Note: the PDK is modified. The flow below ran on ASAP7 with modified .lib files, in which the cells' delays, pin capacitances and power were randomly rescaled. The results are therefore not those of the original ASAP7. The other PDK files (.lef, .gds, wire RC) are unchanged.

`src/rtl/br_bank.sv`:
```
// Small register bank with single-cycle load/clear/increment and bit-serial shifts.
// All state advances on the falling clock edge; read ports are registered with write-through.
module br_bank #(
    parameter int WIDTH = 16,
    parameter int DEPTH = 4,
    parameter int SW    = 4,
    localparam int AW   = (DEPTH > 1) ? $clog2(DEPTH) : 1
) (
    input  logic             clk,
    input  logic             rst,
    input  logic             ld,
    input  logic [2:0]       op,
    input  logic [AW-1:0]    wsel,
    input  logic [WIDTH-1:0] din,
    input  logic [SW-1:0]    amt,
    input  logic [AW-1:0]    xsel,
    input  logic [AW-1:0]    ysel,
    output logic [WIDTH-1:0] alu_x,
    output logic [WIDTH-1:0] alu_y,
    output logic             busy,
    output logic             done
);

    localparam logic [2:0] OP_LOAD  = 3'd0;
    localparam logic [2:0] OP_CLEAR = 3'd1;
    localparam logic [2:0] OP_SHL   = 3'd2;
    localparam logic [2:0] OP_SHR   = 3'd3;
    localparam logic [2:0] OP_SAR   = 3'd4;
    localparam logic [2:0] OP_INC   = 3'd5;

    typedef enum logic {ST_IDLE = 1'b0, ST_SHIFT = 1'b1} state_e;

    state_e           r_state;
    logic [WIDTH-1:0] r_mem [DEPTH];
    logic [AW-1:0]    r_sh_sel;
    logic [2:0]       r_sh_op;
    logic [SW-1:0]    r_cnt;
    logic             r_busy;
    logic             r_done;
    logic [WIDTH-1:0] r_alu_x;
    logic [WIDTH-1:0] r_alu_y;

    state_e           w_state_nxt;
    logic [WIDTH-1:0] w_mem_nxt [DEPTH];
    logic [AW-1:0]    w_sh_sel_nxt;
    logic [2:0]       w_sh_op_nxt;
    logic [SW-1:0]    w_cnt_nxt;
    logic             w_busy_nxt;
    logic             w_done_nxt;
    logic [DEPTH-1:0] w_wsel_hit;
    logic             w_accept;
    logic [WIDTH-1:0] w_rd_x;
    logic [WIDTH-1:0] w_rd_y;

    function automatic logic [WIDTH-1:0] shift_one(input logic [WIDTH-1:0] v, input logic [2:0] sop);
        logic [WIDTH-1:0] res;
        case (sop)
            OP_SHL:  res = {v[WIDTH-2:0], 1'b0};
            OP_SHR:  res = {1'b0, v[WIDTH-1:1]};
            OP_SAR:  res = {v[WIDTH-1], v[WIDTH-1:1]};
            default: res = v;
        endcase
        return res;
    endfunction

    // Command decode: target-entry match and acceptance qualification.
    always_comb begin
        w_wsel_hit = '0;
        for (int i = 0; i < DEPTH; i++) begin
            w_wsel_hit[i] = (wsel == AW'(i));
        end
        w_accept = ld && !r_busy && (op <= OP_INC) && (|w_wsel_hit);
    end

    // Next-state, next-entry and completion logic for the IDLE/SHIFT controller.
    always_comb begin
        w_state_nxt  = r_state;
        w_mem_nxt    = r_mem;
        w_sh_sel_nxt = r_sh_sel;
        w_sh_op_nxt  = r_sh_op;
        w_cnt_nxt    = r_cnt;
        w_busy_nxt   = r_busy;
        w_done_nxt   = 1'b0;
        case (r_state)
            ST_IDLE: begin
                if (w_accept) begin
                    case (op)
                        OP_LOAD: begin
                            for (int i = 0; i < DEPTH; i++) begin
                                w_mem_nxt[i] = w_wsel_hit[i] ? din : r_mem[i];
                            end
                            w_done_nxt = 1'b1;
                        end
                        OP_CLEAR: begin
                            for (int i = 0; i < DEPTH; i++) begin
                                w_mem_nxt[i] = w_wsel_hit[i] ? {WIDTH{1'b0}} : r_mem[i];
                            end
                            w_done_nxt = 1'b1;
                        end
                        OP_INC: begin
                            for (int i = 0; i < DEPTH; i++) begin
                                w_mem_nxt[i] = w_wsel_hit[i] ? (r_mem[i] + WIDTH'(1'b1)) : r_mem[i];
                            end
                            w_done_nxt = 1'b1;
                        end
                        OP_SHL, OP_SHR, OP_SAR: begin
                            if (amt == {SW{1'b0}}) begin
                                w_done_nxt = 1'b1;
                            end else begin
                                w_state_nxt  = ST_SHIFT;
                                w_busy_nxt   = 1'b1;
                                w_cnt_nxt    = amt;
                                w_sh_sel_nxt = wsel;
                                w_sh_op_nxt  = op;
                            end
                        end
                        default: begin
                            w_done_nxt = 1'b0;
                        end
                    endcase
                end else begin
                    w_done_nxt = 1'b0;
                end
            end
            ST_SHIFT: begin
                for (int i = 0; i < DEPTH; i++) begin
                    w_mem_nxt[i] = (r_sh_sel == AW'(i)) ? shift_one(r_mem[i], r_sh_op) : r_mem[i];
                end
                w_cnt_nxt = r_cnt - SW'(1'b1);
                // The step that empties the counter is the last one and completes the command.
                if (r_cnt == SW'(1'b1)) begin
                    w_state_nxt = ST_IDLE;
                    w_busy_nxt  = 1'b0;
                    w_done_nxt  = 1'b1;
                end else begin
                    w_state_nxt = ST_SHIFT;
                end
            end
            default: begin
                w_state_nxt = ST_IDLE;
                w_busy_nxt  = 1'b0;
            end
        endcase
    end

    // Read-port muxes see the post-update entries; out-of-range selects yield zero.
    always_comb begin
        w_rd_x = {WIDTH{1'b0}};
        w_rd_y = {WIDTH{1'b0}};
        for (int i = 0; i < DEPTH; i++) begin
            w_rd_x = (xsel == AW'(i)) ? w_mem_nxt[i] : w_rd_x;
            w_rd_y = (ysel == AW'(i)) ? w_mem_nxt[i] : w_rd_y;
        end
    end

    // State, entry and output registers, falling-edge clocked with async active-low reset.
    always_ff @(negedge clk or negedge rst) begin
        if (!rst) begin
            r_state  <= ST_IDLE;
            for (int i = 0; i < DEPTH; i++) begin
                r_mem[i] <= {WIDTH{1'b0}};
            end
            r_sh_sel <= {AW{1'b0}};
            r_sh_op  <= 3'd0;
            r_cnt    <= {SW{1'b0}};
            r_busy   <= 1'b0;
            r_done   <= 1'b0;
            r_alu_x  <= {WIDTH{1'b0}};
            r_alu_y  <= {WIDTH{1'b0}};
        end else begin
            r_state  <= w_state_nxt;
            r_mem    <= w_mem_nxt;
            r_sh_sel <= w_sh_sel_nxt;
            r_sh_op  <= w_sh_op_nxt;
            r_cnt    <= w_cnt_nxt;
            r_busy   <= w_busy_nxt;
            r_done   <= w_done_nxt;
            r_alu_x  <= w_rd_x;
            r_alu_y  <= w_rd_y;
        end
    end

    assign alu_x = r_alu_x;
    assign alu_y = r_alu_y;
    assign busy  = r_busy;
    assign done  = r_done;

endmodule
```
`config.mk`:
```
export PLATFORM = asap7
export DESIGN_NAME = br_bank
export DESIGN_NICKNAME = d
export VERILOG_FILES = /design/src/rtl/br_bank.sv
export SDC_FILE = /design/constraint.sdc
export NUM_CORES = 1
export LEC_CHECK = 0
export BUFFER_PORTS_ARGS = -buffer_cell BUFx2_ASAP7_75t_R
export CAP_MARGIN = 0
export CORE_AREA = 1 1 18.2 15
export CORNER = TC
export DETAILED_ROUTE_END_ITERATION = 12
export DIE_AREA = 0 0 19.2 16
export PLACE_DENSITY = 0.85
export SYNTH_ARGS = -nofsm -noshare
export SYNTH_HDL_FRONTEND = slang
export SYNTH_SLANG_ARGS = --single-unit
export TC_NLDM_LIB_FILES = /design/modified/asap7sc7p5t_AO_RVT_TT_nldm_211120.lib /design/modified/asap7sc7p5t_INVBUF_RVT_TT_nldm_220122.lib /design/modified/asap7sc7p5t_OA_RVT_TT_nldm_211120.lib /design/modified/asap7sc7p5t_SIMPLE_RVT_TT_nldm_211120.lib /design/modified/asap7sc7p5t_SEQ_RVT_TT_nldm_220123.lib
```
`constraint.sdc`:
```
# times in ps, capacitances in fF
create_clock -name clk -period 460 [get_ports clk]
set_input_delay 0 -clock clk [delete_from_list [all_inputs] [get_ports clk]]
set_output_delay 0 -clock clk [all_outputs]
set_load 1 [all_outputs]
```
`asap7_excerpts/config.mk`:
```
# From asap7/config.mk (excerpt)
# A value set with ?= is a default, which the design's own settings replace.
export DONT_USE_CELLS          = *x1p*_ASAP7* *xp*_ASAP7*
export DONT_USE_CELLS          += SDF* ICG*
export MIN_ROUTING_LAYER       ?= M2
export MIN_CLK_ROUTING_LAYER   ?= M4
export MAX_ROUTING_LAYER       ?= M7
```
`asap7_excerpts/tech.lef`:
```
# From asap7/lef/asap7_tech_1x_201209.lef (excerpt)
LAYER M2
  TYPE ROUTING ;
  DIRECTION HORIZONTAL ;
  WIDTH 0.018 ;
  PITCH 0.045 0.036 ;
END M2
LAYER M3
  TYPE ROUTING ;
  DIRECTION VERTICAL ;
  PITCH 0.036 ;
  WIDTH 0.018 ;
END M3
LAYER M4
  TYPE ROUTING ;
  DIRECTION HORIZONTAL ;
  PITCH 0.048 ;
  WIDTH 0.024 ;
END M4
LAYER M5
  TYPE ROUTING ;
  DIRECTION VERTICAL ;
  PITCH 0.048 ;
  WIDTH 0.024 ;
END M5
LAYER M6
  TYPE ROUTING ;
  DIRECTION HORIZONTAL ;
  PITCH 0.064 ;
  WIDTH 0.032 ;
END M6
LAYER M7
  TYPE ROUTING ;
  DIRECTION VERTICAL ;
  PITCH 0.064 ;
  WIDTH 0.032 ;
  TYPE ROUTING ;
  DIRECTION VERTICAL ;
END M7
# From asap7/lef/asap7sc7p5t_28_R_1x_220121a.lef (excerpt)
SITE asap7sc7p5t
  CLASS CORE ;
  SIZE 0.054 BY 0.270 ;
END asap7sc7p5t
```
`asap7_excerpts/setRC.tcl`:
```
# From asap7/setRC.tcl (excerpt)
# Resistance in kohm and capacitance in fF, per um of wire. Final timing uses extracted values instead.
set_layer_rc -layer M2 -resistance 4.62311E-02 -capacitance 1.84542E-01
set_layer_rc -layer M3 -resistance 3.63251E-02 -capacitance 1.53955E-01
set_layer_rc -layer M4 -resistance 2.03083E-02 -capacitance 1.89434E-01
set_layer_rc -layer M5 -resistance 1.93005E-02 -capacitance 1.71593E-01
set_layer_rc -layer M6 -resistance 1.18619E-02 -capacitance 1.76146E-01
set_layer_rc -layer M7 -resistance 1.25311E-02 -capacitance 1.47030E-01
set_wire_rc -signal -resistance 3.23151E-02 -capacitance 1.73323E-01
set_wire_rc -clock -resistance 5.13971E-02 -capacitance 1.44549E-01
```
`asap7_excerpts/modified/cells.lib`:
```
/* Modified .lib (not the original ASAP7 values) */
/* An excerpt, not the whole library; the values are the modified ones that the flow read. It holds,
   for a selection of cell families, the type with the most instances after synthesis (run 1). The
   tables are samples, cut to their first index points. Units and nominal conditions, the same in
   each file, are given once. Other cells, attributes and tables are omitted. */
/* /design/modified/asap7sc7p5t_AO_RVT_TT_nldm_211120.lib (modified) */
library (asap7sc7p5t_AO_RVT_TT_nldm_211120) {
  delay_model : table_lookup;
  capacitive_load_unit (1,ff);
  leakage_power_unit : "1pW";
  time_unit : "1ps";
  voltage_unit : "1V";
  nom_voltage : 0.7;
  lu_table_template (delay_template_7x7_x1) {
    variable_1 : input_net_transition;
    variable_2 : total_output_net_capacitance;
  }
  power_lut_template (power_template_7x7_x1) {
    variable_1 : input_transition_time;
    variable_2 : total_output_net_capacitance;
  }
  cell (AO21x1_ASAP7_75t_R) {
    area : 0.08748;
    leakage_power () {
      value : 69.1598;
    }
    pin (Y) {
      direction : output;
      function : "(A1 * A2) + (B)";
      timing () {
        related_pin : "A1";
        timing_sense : positive_unate;
        timing_type : combinational;
        cell_rise (delay_template_7x7_x1) {
          index_1 ("5, 10");
          index_2 ("0.72, 1.44");
          values ( \
            "18.0065, 21.5407", \
            "19.203, 22.7355" \
          );
        }
      }
      internal_power () {
        related_pin : "B";
        when : "(!A1 * !A2)";
        rise_power (power_template_7x7_x1) {
          index_1 ("5, 10");
          index_2 ("0.72, 1.44");
          values ( \
            "0.108147, 0.112485", \
            "0.103696, 0.107789" \
          );
        }
      }
    }
    pin (A1) {
      direction : input;
      capacitance : 0.600507;
    }
    pin (A2) {
      direction : input;
      capacitance : 0.615622;
    }
    pin (B) {
      direction : input;
      capacitance : 0.616396;
    }
  }
}
/* /design/modified/asap7sc7p5t_INVBUF_RVT_TT_nldm_220122.lib (modified) */
library (asap7sc7p5t_INVBUF_RVT_TT_nldm_211120) {
  lu_table_template (delay_template_7x7_x1) {
    variable_1 : input_net_transition;
    variable_2 : total_output_net_capacitance;
  }
  cell (BUFx2_ASAP7_75t_R) {
    area : 0.0729;
    leakage_power () {
      value : 75.0343;
    }
    pin (Y) {
      direction : output;
      function : "A";
      timing () {
        related_pin : "A";
        timing_sense : positive_unate;
        timing_type : combinational;
        cell_rise (delay_template_7x7_x1) {
          index_1 ("5, 10");
          index_2 ("1.44, 2.88, 5.76");
          values ( \
            "17.3105, 20.6996, 26.8069", \
            "19.1276, 22.4455, 28.6647" \
          );
        }
      }
    }
    pin (A) {
      direction : input;
      capacitance : 0.582364;
    }
  }
  cell (INVx1_ASAP7_75t_R) {
    area : 0.04374;
    leakage_power () {
      value : 38.3691;
    }
    pin (Y) {
      direction : output;
      function : "!A";
      timing () {
        related_pin : "A";
        timing_sense : negative_unate;
        timing_type : combinational;
        cell_rise (delay_template_7x7_x1) {
          index_1 ("5, 10");
          index_2 ("0.72, 1.44, 2.88");
          values ( \
            "6.69994, 9.54601, 15.1082", \
            "8.43838, 11.2674, 16.7935" \
          );
        }
      }
    }
    pin (A) {
      direction : input;
      capacitance : 0.867899;
    }
  }
}
/* /design/modified/asap7sc7p5t_OA_RVT_TT_nldm_211120.lib (modified) */
library (asap7sc7p5t_OA_RVT_TT_nldm_211120) {
  lu_table_template (delay_template_7x7_x1) {
    variable_1 : input_net_transition;
    variable_2 : total_output_net_capacitance;
  }
  power_lut_template (power_template_7x7_x1) {
    variable_1 : input_transition_time;
    variable_2 : total_output_net_capacitance;
  }
  cell (OA21x2_ASAP7_75t_R) {
    area : 0.10206;
    leakage_power () {
      value : 206.274;
    }
    pin (Y) {
      direction : output;
      function : "(A1 * B) + (A2 * B)";
      timing () {
        related_pin : "A1";
        timing_sense : positive_unate;
        timing_type : combinational;
        cell_rise (delay_template_7x7_x1) {
          index_1 ("5, 10, 20");
          index_2 ("1.44, 2.88, 5.76");
          values ( \
            "12.6209, 14.8276, 18.6577", \
            "13.531, 15.7361, 19.5614", \
            "15.5117, 17.6834, 21.5154" \
          );
        }
      }
      internal_power () {
        related_pin : "B";
        when : "(!A1 * A2)";
        rise_power (power_template_7x7_x1) {
          index_1 ("5, 10");
          index_2 ("1.44, 2.88, 5.76");
          values ( \
            "0.152752, 0.160134, 0.167623", \
            "0.149496, 0.156655, 0.164336" \
          );
        }
      }
    }
    pin (A1) {
      direction : input;
      capacitance : 0.671168;
    }
    pin (A2) {
      direction : input;
      capacitance : 0.707718;
    }
    pin (B) {
      direction : input;
      capacitance : 0.692911;
    }
  }
}
/* /design/modified/asap7sc7p5t_SIMPLE_RVT_TT_nldm_211120.lib (modified) */
library (asap7sc7p5t_SIMPLE_RVT_TT_nldm_211120) {
  lu_table_template (delay_template_7x7_x1) {
    variable_1 : input_net_transition;
    variable_2 : total_output_net_capacitance;
  }
  cell (AND2x2_ASAP7_75t_R) {
    area : 0.08748;
    leakage_power () {
      value : 89.8716;
    }
    pin (Y) {
      direction : output;
      function : "(A * B)";
      timing () {
        related_pin : "A";
        timing_sense : positive_unate;
        timing_type : combinational;
        cell_rise (delay_template_7x7_x1) {
          index_1 ("5, 10, 20");
          index_2 ("1.44, 2.88, 5.76");
          values ( \
            "13.5389, 16.0355, 20.373", \
            "14.3828, 16.8719, 21.2261", \
            "15.9913, 18.4761, 22.8192" \
          );
        }
      }
    }
    pin (A) {
      direction : input;
      capacitance : 0.623491;
    }
    pin (B) {
      direction : input;
      capacitance : 0.678955;
    }
  }
  cell (NAND2x1_ASAP7_75t_R) {
    area : 0.08748;
    leakage_power () {
      value : 66.6019;
    }
    pin (Y) {
      direction : output;
      function : "(!A) + (!B)";
      timing () {
        related_pin : "A";
        timing_sense : negative_unate;
        timing_type : combinational;
        cell_rise (delay_template_7x7_x1) {
          index_1 ("5, 10, 20");
          index_2 ("0.72, 1.44, 2.88");
          values ( \
            "7.8866, 10.1394, 14.5333", \
            "9.1903, 11.517, 15.8963", \
            "11.9705, 14.2534, 18.687" \
          );
        }
      }
    }
    pin (A) {
      direction : input;
      capacitance : 1.32685;
    }
    pin (B) {
      direction : input;
      capacitance : 1.32704;
    }
  }
  cell (NOR2x1_ASAP7_75t_R) {
    area : 0.08748;
    leakage_power () {
      value : 59.0852;
    }
    pin (Y) {
      direction : output;
      function : "(!A * !B)";
      timing () {
        related_pin : "A";
        timing_sense : negative_unate;
        timing_type : combinational;
        cell_rise (delay_template_7x7_x1) {
          index_1 ("5, 10, 20");
          index_2 ("0.72, 1.44");
          values ( \
            "6.17244, 8.03836", \
            "7.17242, 9.05307", \
            "8.76012, 10.8528" \
          );
        }
      }
    }
    pin (A) {
      direction : input;
      capacitance : 1.11151;
    }
    pin (B) {
      direction : input;
      capacitance : 1.12907;
    }
  }
  cell (OR2x2_ASAP7_75t_R) {
    area : 0.08748;
    leakage_power () {
      value : 139.673;
    }
    pin (Y) {
      direction : output;
      function : "(A) + (B)";
      timing () {
        related_pin : "A";
        timing_sense : positive_unate;
        timing_type : combinational;
        cell_rise (delay_template_7x7_x1) {
          index_1 ("5, 10, 20");
          index_2 ("1.44, 2.88");
          values ( \
            "20.1853, 23.8659", \
            "22.11, 25.808", \
            "25.7837, 29.434" \
          );
        }
      }
    }
    pin (A) {
      direction : input;
      capacitance : 0.628329;
    }
    pin (B) {
      direction : input;
      capacitance : 0.645747;
    }
  }
  cell (TIEHIx1_ASAP7_75t_R) {
    area : 0.04374;
    leakage_power () {
      value : 0.508563;
    }
    pin (H) {
      direction : output;
      function : "1";
    }
  }
  cell (XNOR2x2_ASAP7_75t_R) {
    area : 0.16038;
    leakage_power () {
      value : 156.114;
    }
    pin (Y) {
      direction : output;
      function : "(A * B) + (!A * !B)";
      timing () {
        related_pin : "A";
        timing_sense : positive_unate;
        timing_type : combinational;
        when : "B";
        cell_rise (delay_template_7x7_x1) {
          index_1 ("5, 10");
          index_2 ("1.44, 2.88");
          values ( \
            "18.9925, 22.1977", \
            "19.9939, 23.1987" \
          );
        }
      }
    }
    pin (A) {
      direction : input;
      capacitance : 1.11855;
    }
    pin (B) {
      direction : input;
      capacitance : 1.0814;
    }
  }
}
/* /design/modified/asap7sc7p5t_SEQ_RVT_TT_nldm_220123.lib (modified) */
library (asap7sc7p5t_SEQ_RVT_TT_nldm_220123) {
  lu_table_template (delay_template_7x7) {
    variable_1 : input_net_transition;
    variable_2 : total_output_net_capacitance;
  }
  power_lut_template (passive_power_template_7x1) {
    variable_1 : input_transition_time;
  }
  cell (DFFASRHQNx1_ASAP7_75t_R) {
    area : 0.37908;
    leakage_power () {
      value : 233.73;
    }
    pin (QN) {
      direction : output;
      function : "IQN";
      timing () {
        related_pin : "CLK";
        timing_sense : non_unate;
        timing_type : rising_edge;
        cell_rise (delay_template_7x7) {
          index_1 ("5, 10");
          index_2 ("0.72, 1.44");
          values ( \
            "52.8246, 58.1668", \
            "54.601, 59.9415" \
          );
        }
      }
    }
    pin (CLK) {
      direction : input;
      capacitance : 0.64343;
      internal_power () {
        when : "(!D * !RESETN * !SETN * !QN)";
        rise_power (passive_power_template_7x1) {
          index_1 ("5, 10");
          values ( \
            "0.413872, 0.409367" \
          );
        }
      }
    }
    pin (D) {
      direction : input;
      capacitance : 0.780734;
    }
    pin (RESETN) {
      direction : input;
      capacitance : 1.02831;
    }
    pin (SETN) {
      direction : input;
      capacitance : 1.50044;
    }
    ff (IQN,IQNN) {
      clear : "!SETN";
      clocked_on : "CLK";
      next_state : "!D";
      preset : "!RESETN";
    }
  }
}
```
The following results are with the modified .lib, not the original.
---- Cells and area after synthesis (run 1), for the excerpt's cell types ----
instances and area
  cell              count  total area (sq um)
  INVx1             139    6.080
  DFFASRHQNx1       108    40.941
  OA21x2            103    10.512
  BUFx2             94     6.853
  AO21x1            79     6.911
  NAND2x1           76     6.648
  AND2x2            48     4.199
  NOR2x1            44     3.849
  OR2x2             32     2.799
  XNOR2x2           5      0.802
  TIEHIx1           1      0.044
  other types (28)  424    53.771
  all cells         1153   143.409

The following results are with the modified .lib, not the original.
==> results of run 1 <==
## cells in the mapped netlist, types with 31 or more instances
| master | count |
|---|---|
| AND2x2 | 48 |
| AND3x1 | 31 |
| AO21x1 | 79 |
| AO32x1 | 31 |
| BUFx2 | 94 |
| DFFASRHQNx1 | 108 |
| INVx1 | 139 |
| NAND2x1 | 76 |
| NOR2x1 | 44 |
| OA211x2 | 50 |
| OA21x2 | 103 |
| OAI21x1 | 40 |
| OR2x2 | 32 |
| OR3x1 | 32 |
## stage by stage
stage	util, %	area (sq um)
finish	73.9	175
CTS	73.9	175
floorplan	-	150
global route	73.9	175
global placement	70.8	167
detailed placement	70.8	167
## where the power goes
| part | total, uW | switching (uW) | internal [uW] | leakage, uW |
|---|---|---|---|---|
| clock network | 399 | 258 | 140 | 0.00336 |
| logic | 1850 | 930 | 918 | 0.0836 |
| registers | 954 | 186 | 767 | 0.0163 |
| total | 3200 | 1370 | 1830 | 0.103 |
## critical path, stage by stage
cell	delay, ps
BUFx2	26
OR4x1	57
BUFx3	31
OR2x2	29
OR4x1	41
OA211x2	22
AO32x1	45
NAND2x1	16
AND3x1	18
## state kept, by name, indices dropped and copies added, names as in the netlist, 2 cells and up
register	cells
r_sh_op	3
r_sh_sel	2
r_mem	64
alu_y	16
r_cnt	4
alu_x	16
## area by class of cell
type | instances | share of cell area (%)
tie | 108 | 2.70
timing repair buffer | 266 | 13.8
multi-input combinational | 801 | 50.7
clock buffer | 9 | 0.526
clock inverter | 115 | 3.59
inverter | 138 | 3.56
sequential | 108 | 23.4
tap | 102 | 1.70
## cells by family (layout without fill, tap and decap cells)
logic type,Yosys count,count (layout),share of synthesized area [%]
AO/OA/AOI/OAI,451,451,38.6
AND/OR/NAND/NOR,345,345,22.5
buffers and inverters,243,528,9.75
flip-flops,108,108,28.5
XOR/XNOR,5,5,0.559
other,1,108,0.0305
## what timing repair did
item                       in CTS  in global routing
resized for setup               0                  0
setup buffers                   1                  0
setup endpoints to repair       1                  0
## how the worst max path moves through the flow
stage               startpoint  slack, ps  depth (start not counted)       end
floorplan              wsel[0]        -69                          8  alu_x[8]
global placement       wsel[1]        -69                          9  alu_x[6]
detailed placement     wsel[1]        -72                          9  alu_x[6]
CTS                    wsel[1]         21                          9  alu_x[6]
global route           wsel[1]         17                          9  alu_x[6]
finish                 wsel[1]         17                          9  alu_y[6]
## layer usage
metal  track usage (%)  vias up
M1                   -     4903
M2                37.4     7223
M3                33.2     1837
M7                   0        -
M6               0.311        0
M5                4.89       19
M4                11.6      276
==> reports/results.tsv, run 1 <==
stage	metric	value	unit
run_status	status	completed	
worst_setup_path	crit_type	input pin to register	
worst_setup_path	critPathRequiredTime	304	ps
worst_setup_path	r2r-start	r_mem[20]	
place	gp_congestion	0.702	
synth	synth.yosys.seq_area_share	28.5	%
die	initial_core_util	60.6	%
clocking	htreeDepth	3	
clocking	clkTransAtPathRegs	17	ps
worst_setup_path	critPathCaptureType	register	
global_routing	grt_pass1_wl	6.74	mm
clocking	worstSkewPairLatency	103	ps
worst_setup_path	path_max_fanout	3	
clocking	cts-root-buf	BUFx4	
drt	drc_errors	0	
place	place_worst_setup_slack	-71.7	ps
synth	synth.avg_cell_area	0.124	sq um
sta	hold_viol	0	
global_routing	grt-ovfl-total	0	
finish	multi_input_area	88.5	sq um
worst_setup_path	reg2reg_depth	8	
die	die_h	16	microns
finish	final_common_cell	INVx1	
drt	ant_nets	0	
worst_setup_path	cp-start-kind	input pin	
power_and_ir_drop	p_leak	0.103	uW
worst_setup_path	crit_arrival	286	ps
finish	fin_nets	1572	
drt	wl_m4	1.07	mm
power_and_ir_drop	peakVddDrop	5.05	mV
finish	stdcell_count	1647	
die	die_w	19.2	microns
sta	clock-skew-final	13.8	ps
sta	maxSlewViolCount	0	
sta	timing.final.ws_setup	17.2	ps
clocking	ctsHoldBuffers	0	
sta	setup_viol	0	
sta	tightest_slew	169	ps
sta	fin_tns_setup	0	ps
place	portBuffers	65	
synth	syn_inst	1153	
finish	syn_to_final_growth	21.8	%
finish	drive_gt1_share	37.7	%
clocking	cts_buffers	9	
die	core_area	236	sq um
worst_hold_path	whs_path_depth	2	
flow_run	drv_cap	0	
drt	m2Wirelength	1.21	mm
worst_setup_path	timing.reg2reg.setup_slack	55	ps
synth	synth_top_flop_cell	DFFASRHQNx1	
worst_hold_path	holdPathEnd	r_cnt[0]	
drt	firstDrtPassIters	4	
place	hpwlAfterDp	3.44	mm
synth	synth.top_cell.area_share	28.5	%
synth	synth_seq_cells	108	
finish	fillerInstances	1183	
finish	regArea	40.9	sq um
drt	routed_wl	4.58	mm
drt	dr_wl_m3	2.08	mm
synth	yosysWarnings	1	
global_routing	track_usage	17.7	%
sta	rsz0062_at_grt	false	
worst_hold_path	min_from	r_cnt[0]	
synth	ys_types	39	
drt	top_layer	M6	
synth	synth-async-reset-ratio	100	%
clocking	cts_buffer_depth	2	
worst_setup_path	r2r-end	alu_x[9]	
worst_hold_path	worstHoldPathType	register to register	
place	dp.cells	1523	
synth	synth_area_leader_cell	DFFASRHQNx1	
finish	final_cell_mix	INVx1, BUFx3, DFFASRHQNx1, TIEHIx1, OA21x2	
finish	diodes	0	
drt	drt_iter0_drc	653	
power_and_ir_drop	total_power	3200	uW
drt	route.vias.total	14300	
clocking	cts.sinks	108	
sta	max_slew_margin	47.2	%
sta	holdWs	75.1	ps
global_routing	grt_max_degree	78	
power_and_ir_drop	power_density	18300	mW/mm^2
die	rows	51	
global_routing	grt_pass1_vias	12400	
synth	synthTopCellsByArea	DFFASRHQNx1, OA21x2, AO21x1	
drt	viasPerCell	8.66	
die	pin_count	66	
clocking	cts_tree	done	
die	die-area	307	sq um
synth	netlist_area	143	sq um
drt	wl_per_cell	2.78	microns
No activity file was read; power rests on OpenSTA's default activity.
==> inputs of run 2 (changes only) <==
ABC_AREA = 1   (was unset)
CORE_AREA = 1 1 18.9 15.6   (was 1 1 18.2 15)
DIE_AREA = 0 0 19.9 16.6   (was 0 0 19.2 16)
PLACE_DENSITY = 0.86   (was 0.85)
clock period = 410 ps   (was 460 ps; I/O delays follow)
The following results are with the modified .lib, not the original.
==> reports/results.tsv, run 2 <==
stage	metric	value	unit	change
run_status	status	completed		
finish	fillerInstances	1269		+7.3%
drt	routed_wl	4.39	mm	-4.2%
synth	ys_types	39		unchanged
clocking	cts.sinks	108		unchanged
drt	drt_iter0_drc	316		-52%
finish	diodes	0		unchanged
worst_hold_path	worstHoldPathType	register to register		
power_and_ir_drop	peakVddDrop	3.19	mV	-37%
place	portBuffers	65		unchanged
place	detailed_place.area	176	sq um	+5.1%
power_and_ir_drop	p_leak	0.151	uW	+46%
synth	synth_area_leader_cell	DFFASRHQNx1		
drt	ant_nets	0		unchanged
worst_setup_path	timing.reg2reg.setup_slack	52	ps	-3 ps
die	initial_core_util	62.3	%	+1.7 points
synth	synth_most_common_cell	OAI21x1		
clocking	htreeDepth	3		unchanged
drt	dr_wl_m3	2.07	mm	-0.72%
die	die_w	19.9	microns	+3.6%
sta	maxSlewViolCount	0		unchanged
finish	multi_input_area	100	sq um	+13%
worst_setup_path	cp-start-kind	register		
synth	netlist_area	159	sq um	+11%
synth	synthTopCellsByArea	DFFASRHQNx1, OAI21x1, OA21x2		
worst_hold_path	whs_path_depth	3		+1
power_and_ir_drop	total_power	888	uW	-72%
global_routing	grt_pass1_vias	12400		+0.54%
sta	tightest_slew	227	ps	+57.8 ps
finish	regArea	40.9	sq um	unchanged
die	die-area	330	sq um	+7.5%
clocking	worstSkewPairLatency	103	ps	about the same
worst_setup_path	critPathCaptureType	output pin		
worst_hold_path	holdPathEnd	r_mem[50]		
sta	holdWs	77.7	ps	+2.67 ps
worst_setup_path	crit_arrival	408	ps	+122 ps
global_routing	grt_pass1_wl	6.64	mm	-1.5%
clocking	cts-root-buf	BUFx4		
synth	synth-async-reset-ratio	100	%	unchanged
drt	wl_per_cell	2.42	microns	-13%
finish	fin_nets	1735		+10%
worst_setup_path	reg2reg_depth	9		+1
sta	fin_tns_setup	0	ps	unchanged
worst_setup_path	r2r-start	r_sh_op[0]		
synth	synth.yosys.seq_area_share	25.7	%	-2.9 points
place	hpwlAfterDp	3.42	mm	-0.57%
drt	route.vias.total	14000		-1.9%
sta	hold_viol	0		unchanged
drt	viasPerCell	7.71		-11%
finish	top_register	r_mem		
drt	firstDrtPassIters	4		unchanged
die	core_area	256	sq um	+8.2%
finish	final_area	184	sq um	+5.2%
synth	synth_top_flop_cell	DFFASRHQNx1		
worst_setup_path	cp-startpoint	alu_y[12]		
die	pin_count	66		unchanged
sta	rsz0062_at_grt	true		
global_routing	grt_max_degree	54		-31%
global_routing	track_usage	16.1	%	-1.6 points
global_routing	grt-ovfl-total	0		unchanged
synth	syn_inst	1386		+20%
finish	final_cell_mix	INVx1, OAI21x1, OA21x2		
place	place_worst_setup_slack	-39.4	ps	+32.3 ps
drt	wl_m4	848	microns	-21%
sta	clock-skew-final	13.4	ps	-0.472 ps
drt	drc_errors	0		unchanged
synth	netlist_top_cells_count	OAI21x1, INVx1, OA21x2, NOR2x1, NAND2x1		
sta	timing.final.ws_setup	1.56	ps	-15.7 ps
finish	final_common_cell	INVx1		
finish	largest_register_ffs	64		unchanged
worst_hold_path	min_from	r_mem[50]		
flow_run	drv_cap	0		unchanged
clocking	clkTransAtPathRegs	20	ps	+3 ps
clocking	cts_buffer_depth	2		unchanged
synth	yosysWarnings	1		unchanged
sta	setup_viol	0		unchanged
worst_setup_path	path_max_fanout	1		-2
worst_setup_path	crit_type	register to output pin		
place	gp_congestion	0.667		-4.9%
die	die_h	16.6	microns	+3.8%
power_and_ir_drop	power_density	4830	mW/mm^2	-74%
clocking	cts_tree	done		
worst_setup_path	critPathRequiredTime	410	ps	+106 ps
synth	synth.avg_cell_area	0.115	sq um	-7.5%
finish	syn_to_final_growth	15.3	%	
synth	synth.top_cell.area_share	25.7	%	-2.9 points
drt	m2Wirelength	1.33	mm	+9.9%
synth	synth_seq_cells	108		unchanged
worst_setup_path	r2r-end	alu_y[0]		
finish	drive_gt1_share	30.6	%	-7.0 points
sta	max_slew_margin	29.2	%	-18 points
die	rows	53		+3.9%
clocking	cts_buffers	9		unchanged
==> run 2: cell types whose count changed in the layout (fill, tap and decap cells not counted), sizes merged, moves of 39 or more <==
cell   before  now
OAI21      40  194
NOR2       44  164
OA21      103  183
BUF       275  207
INV       249  312
AND3       31   71
NAND2      76  115
OA211      50   11
==> run 2: layout make-up <==
class / count / share of cell area [%]
tap: 106 / 1.68
timing repair buffer: 197 / 9.94
clock inverter: 114 / 3.38
inverter: 202 / 4.98
clock buffer: 10 / 0.738
tie: 108 / 2.57
sequential: 108 / 22.3
multi-input combinational: 969 / 54.4
==> run 2: report_power, final <==
group	switching [uW]	leakage [uW]	internal (uW)
Clock	289	0.00388	196
Sequential	1.22	0.0133	293
Combinational	67.9	0.133	40.9
Total	358	0.151	530
==> run 2: stage by stage <==
step	cells	util (%)
after floorplan	1493	-
after global placement	1689	68.8
after detailed placement	1689	68.8
after CTS	1813	71.8
after global routing	1814	71.8
final	1814	71.8
==> run 2: routing by layer <==
layer  vias up  share of wire (%)  track usage [%]
M7           -                  0                0
M6           0               0.16                0
M5           6                3.0             3.99
M4         188                 19             7.23
M3        1472                 47             30.7
M2        7256                 30             37.4
M1        5065                  -                -
==> run 2: worst max-delay path, cell delays in order (launching register included) <==
cell and delay, ps:
DFFASRHQNx1 68, INVx1 14, BUFx3 19
==> run 2: worst max-delay path by stage <==
| stage | endpoint | slack (ps) |
|---|---|---|
| floorplan | alu_y[10] | 0.9 |
| finish | alu_y[12] | 2 |
| global route | alu_y[12] | -6 |
| detailed placement | alu_y[11] | -39 |
| global placement | alu_y[11] | -38 |
| CTS | alu_y[12] | 1 |
==> run 2: cell families (layout without fill, tap and decap cells) <==
family	Yosys count	in the layout	share of synthesized area, %
compound gates	505	505	35.3
buf+inv	308	523	11.6
xor+xnor	2	2	0.201
other cells	1	108	0.0274
simple gates	462	462	27.2
flops	108	108	25.7
==> run 2: what timing repair did <==
item,4_1_cts,5_1_grt
pin swaps,0,0
hold endpoints to repair,0,0
hold buffers,0,0
gates resized for setup,0,6
endpoints found under the setup margin,1,7
setup buffers,1,1
